===== src/rtl/counter_stride.sv =====
// counter_stride: parametrised WIDTH-bit sequence generator with all/odd/even/custom
// stride modes, up/down direction, synchronous load, wrap-or-saturate boundary
// handling and a registered terminal-count pulse for cascading.

module counter_stride #(
   parameter int               WIDTH    = 8,
   parameter logic [WIDTH-1:0] RST_VAL  = '0,
   parameter bit               SATURATE = 1'b0
) (
   input  logic             clk,
   input  logic             rst,
   input  logic             en,
   input  logic             dir,
   input  logic [1:0]       mode,
   input  logic [WIDTH-1:0] step_val,
   input  logic             load,
   input  logic [WIDTH-1:0] load_val,
   output logic [WIDTH-1:0] cnt_o,
   output logic             tc_o
);

   localparam logic [1:0] MODE_ALL    = 2'b00;
   localparam logic [1:0] MODE_ODD    = 2'b01;
   localparam logic [1:0] MODE_EVEN   = 2'b10;
   localparam logic [1:0] MODE_CUSTOM = 2'b11;

   localparam logic [WIDTH:0]   STEP_ONE = (WIDTH + 1)'(1);
   localparam logic [WIDTH:0]   STEP_TWO = (WIDTH + 1)'(2);
   localparam logic [WIDTH-1:0] MAX_VAL  = '1;
   localparam logic [WIDTH-1:0] EVEN_MAX = {{(WIDTH - 1){1'b1}}, 1'b0};
   localparam logic [WIDTH-1:0] ODD_MIN  = {{(WIDTH - 1){1'b0}}, 1'b1};

   logic [WIDTH:0]   step;
   logic [WIDTH:0]   sum;
   logic [WIDTH:0]   diff;
   logic             over;
   logic             under;
   logic [WIDTH-1:0] upper_clamp;
   logic [WIDTH-1:0] lower_clamp;
   logic [WIDTH-1:0] next_cnt;
   logic             next_tc;

   // Pick the stride; odd/even modes take a single step when off-lattice so the
   // count snaps onto the requested parity in the counting direction.
   always_comb begin
      step = STEP_ONE;
      case (mode)
         MODE_ALL:    step = STEP_ONE;
         MODE_ODD:    step = cnt_o[0] ? STEP_TWO : STEP_ONE;
         MODE_EVEN:   step = cnt_o[0] ? STEP_ONE : STEP_TWO;
         MODE_CUSTOM: step = {1'b0, step_val};
         default:     step = STEP_ONE;
      endcase
   end

   // Compute the candidate next value one bit wider so the carry/borrow bit
   // flags overflow or underflow, then wrap or clamp it to the mode's boundary.
   always_comb begin
      sum         = {1'b0, cnt_o} + step;
      diff        = {1'b0, cnt_o} - step;
      over        = dir & sum[WIDTH];
      under       = ~dir & diff[WIDTH];
      upper_clamp = (mode == MODE_EVEN) ? EVEN_MAX : MAX_VAL;
      lower_clamp = (mode == MODE_ODD) ? ODD_MIN : '0;
      next_cnt    = dir ? sum[WIDTH-1:0] : diff[WIDTH-1:0];
      if (SATURATE) begin
         if (over) begin
            next_cnt = upper_clamp;
         end else if (under) begin
            next_cnt = lower_clamp;
         end
      end
      next_tc = over | under;
   end

   // Count register: load beats enable beats hold; tc only pulses on an enabled
   // step that crossed a boundary.
   always_ff @(posedge clk or negedge rst) begin
      if (!rst) begin
         cnt_o <= RST_VAL;
         tc_o  <= 1'b0;
      end else if (load) begin
         cnt_o <= load_val;
         tc_o  <= 1'b0;
      end else if (en) begin
         cnt_o <= next_cnt;
         tc_o  <= next_tc;
      end else begin
         tc_o  <= 1'b0;
      end
   end

endmodule


===== config.mk =====
export PLATFORM = asap7
export DESIGN_NAME = counter_stride
export DESIGN_NICKNAME = d
export VERILOG_FILES = /design/src/rtl/counter_stride.sv
export SDC_FILE = /design/constraint.sdc
export NUM_CORES = 1
export LEC_CHECK = 0
export BUFFER_PORTS_ARGS = -buffer_cell BUFx2_ASAP7_75t_R
export CELL_PAD_IN_SITES_DETAIL_PLACEMENT = 0
export CELL_PAD_IN_SITES_GLOBAL_PLACEMENT = 1
export CORE_MARGIN = 1
export CORE_UTILIZATION = 43
export CORNER = TC
export DETAILED_ROUTE_END_ITERATION = 16
export HOLD_SLACK_MARGIN = 15.0
export PLACE_DENSITY_LB_ADDON = 0.15
export SLEW_MARGIN = 20
export SYNTH_ARGS = -nofsm -noshare
export SYNTH_HDL_FRONTEND = slang
export SYNTH_SLANG_ARGS = --single-unit

===== constraint.sdc =====
# times in ps, capacitances in fF
create_clock -name clk -period 617 [get_ports clk]
set_input_delay 185.1 -clock clk [delete_from_list [all_inputs] [get_ports clk]]
set_output_delay 185.1 -clock clk [all_outputs]
set_load 0.5 [all_outputs]

==> reports/metrics.cfg <==
[status]
status=finished clean

[clock_network]
clkSinkCount=9
cts_resized=0
cts_tree=built
root_buffer=BUFx2
cts-buffers-inserted=3
cts_max_level=1
cts_setup_buffers=0
clkLatencyLatePin_ps=39
hold_buffers=0
cts.path.max_buffers=2
cts.clk_slew.worst_paths_ps=17

[sta]
whs_ps=106
post-route-period-util=0.818
tightestPinTransition_ps=93.4
finalSetupTns_ps=0
fmax_mhz=1980
setup_viol=0
finalCriticalPeriod_ps=505
final.setup_skew_ps=2.00
slew_viol_final=0
rsz0062_at_grt=no
slew_headroom=0.708
hold_violations=0

[power_and_ir_drop]
ir_worst_vdd_mv=0.810
powerDensity_nw_per_um2=3610
leakage_nw=16.4

[setup_path]
crit_arrival_ps=525
crit_path_frequent_cell=MAJx2
crit_required_ps=637
cp_slowest_cell=AO221x2
crit_path_start_kind=input pin
critical_path.top_delay_family=compound AO/OA/AOI/OAI gates
worst-path-buf-inv=3
max_stage_delay_ps=46
critPathCaptureType=register
crit_chain=BUFx2 -> AND2x2 -> AO221x2 -> INVx3 -> FAx1 -> INVx1 -> MAJx2 -> MAJx2 -> AO32x1 -> AO21x1 -> XOR2x2 -> AO221x1
path_class=input pin to register
rrSetupSlack_ps=219
path_max_fanout=14

[placement]
portBuffers=31
placed_cell_area_sq_um=23.6
place_congestion=0.559
hpwlAfterDp_microns=363

[grt]
grt_overflow_total=0
grt_max_degree=15
grt_pass1_vias=1665
grt_pass1_wl_microns=729
grt_usage=0.0716

[synth]
synthFlopType=DFFASRHQNx1
avgSynthCellArea_sq_um=0.117
ys_seq_elements=9
synthArstFlopShare=1.00
synthesis.area_sq_um=20.6
ys_seq_area_frac=0.166
ys_types=38
yosysWarnings=1
syn-instance-count=176

[layout]
final_cell_mix=35 x BUFx2, 21 x AO21x1, 20 x INVx1, 12 x OA21x2, 11 x NAND2x1
diodes=0
final_common_cell=BUFx2
stdcell_area_sq_um=23.9
layout-drive-gt1-share=0.438
nFillCells=294
fin_nets=234
fin_util=0.516
area_growth_pct=16.1

[floorplan]
initial_utilization=0.444
coreArea_sq_um=46.3
fp.dieW_microns=8.91
die-area_sq_um=79.5
rows=25
die_height_microns=8.91
ioPinCount=32

[route]
route.m3.wl_microns=229
drc=0
wl_m4_microns=36
drt-pass1-iter-count=4
drt-m2-wl_microns=164
routed_wirelength_microns=447
vias=1694
wl_per_cell_microns=1.73
ant_nets=0
drt_iter0_markers=41
via_per_inst=6.57

[job]
maxCapViolCount=0

[hold_path]
hp-class=register to register

==> path summary, 6_finish.rpt <==
kind,start,end,depth (start not counted)
worst max-delay path,mode[1],cnt_o[6]$_DFFE_PN0P_,12
worst min-delay path,cnt_o[7]$_DFFE_PN0P_,cnt_o[7]$_DFFE_PN0P_,3
worst max register to register,cnt_o[0]$_DFFE_PN0P_,tc_o$_DFF_PN0_,11
worst min register to register,cnt_o[7]$_DFFE_PN0P_,cnt_o[7]$_DFFE_PN0P_,3
max in group asynchronous,rst,cnt_o[0]$_DFFE_PN0P_,1
min in group asynchronous,rst,cnt_o[7]$_DFFE_PN0P_,1
==> layout make-up <==
type | count | area, sq um | area share
multi-input combinational | 131 | 14.8 | 0.621
sequential | 9 | 3.41 | 0.143
timing repair buffer | 33 | 2.43 | 0.102
tap | 50 | 1.46 | 0.0611
inverter | 22 | 1.05 | 0.0440
tie | 9 | 0.394 | 0.0165
clock buffer | 4 | 0.292 | 0.0122
==> sequential cells by signal, summed over array words and instances (netlist names) <==
name,count
tc_o,1
cnt_o,8
==> cells by family after synthesis <==
group / Yosys count / share of synthesized area
AOI/OAI and AO/OA: 65 / 0.362
xor gates and xnor gates: 12 / 0.0957
adders and majority gates: 8 / 0.0582
buffers and inverters: 35 / 0.111
DFF: 9 / 0.166
other: 1 / 0.00213
and+or+nand+nor: 46 / 0.206
==> tightest hold or removal path, cell delays in order (launching register included) <==
cell and delay (ps):
DFFASRHQNx1 69, OR3x1 21, INVx1 7, AO221x2 23
==> where the power goes <==
group	internal [W]	switching, W
Combinational	0.0000283	0.0000236
Clock	0.00000654	0.00000587
Sequential	0.0000164	0.00000537
Total	0.0000513	0.0000348
==> cell usage after synthesis (2+ instances only) <==
| cell type | number | area [sq um] |
|---|---|---|
| AND3x1 | 5 | 0.437 |
| AND2x2 | 10 | 0.875 |
| XOR2x2 | 2 | 0.321 |
| DFFASRHQNx1 | 9 | 3.41 |
| XNOR2x2 | 7 | 1.12 |
| AO221x1 | 6 | 0.875 |
| OR2x2 | 4 | 0.350 |
| AO32x1 | 4 | 0.467 |
| NOR2x1 | 7 | 0.612 |
| AO21x1 | 21 | 1.84 |
| AO22x1 | 4 | 0.525 |
| OA211x2 | 5 | 0.583 |
| FAx1 | 2 | 0.408 |
| NAND2x1 | 11 | 0.962 |
| OA21x2 | 12 | 1.22 |
| INVx1 | 20 | 0.875 |
| AOI22x1 | 2 | 0.292 |
| OA22x2 | 2 | 0.292 |
| XNOR2x1 | 3 | 0.525 |
| BUFx6f | 3 | 0.437 |
| MAJx2 | 6 | 0.787 |
| OAI21x1 | 3 | 0.350 |
| OR3x1 | 4 | 0.350 |
| BUFx2 | 8 | 0.583 |
| AO221x2 | 2 | 0.321 |
| NAND3x1 | 2 | 0.321 |
==> per-stage QoR <==
stage	instances	total power, W	setup slack, ps
floorplan	184	0.0000660	120
global placement	254	0.0000738	73.9
detailed placement	254	0.0000741	69.2
CTS	258	0.0000864	112
global route	258	0.0000899	105
finish	258	0.0000862	112
==> layer usage <==
layer | part of all wire | vias to the layer above | GRT usage
M7 | 0 | - | 0
M6 | 0 | 0 | 0
M5 | 0.038 | 0 | 0.0159
M4 | 0.081 | 24 | 0.0220
M3 | 0.51 | 88 | 0.151
M2 | 0.37 | 915 | 0.155
M1 | - | 667 | -
No activity file was read; power rests on OpenSTA's default activity.
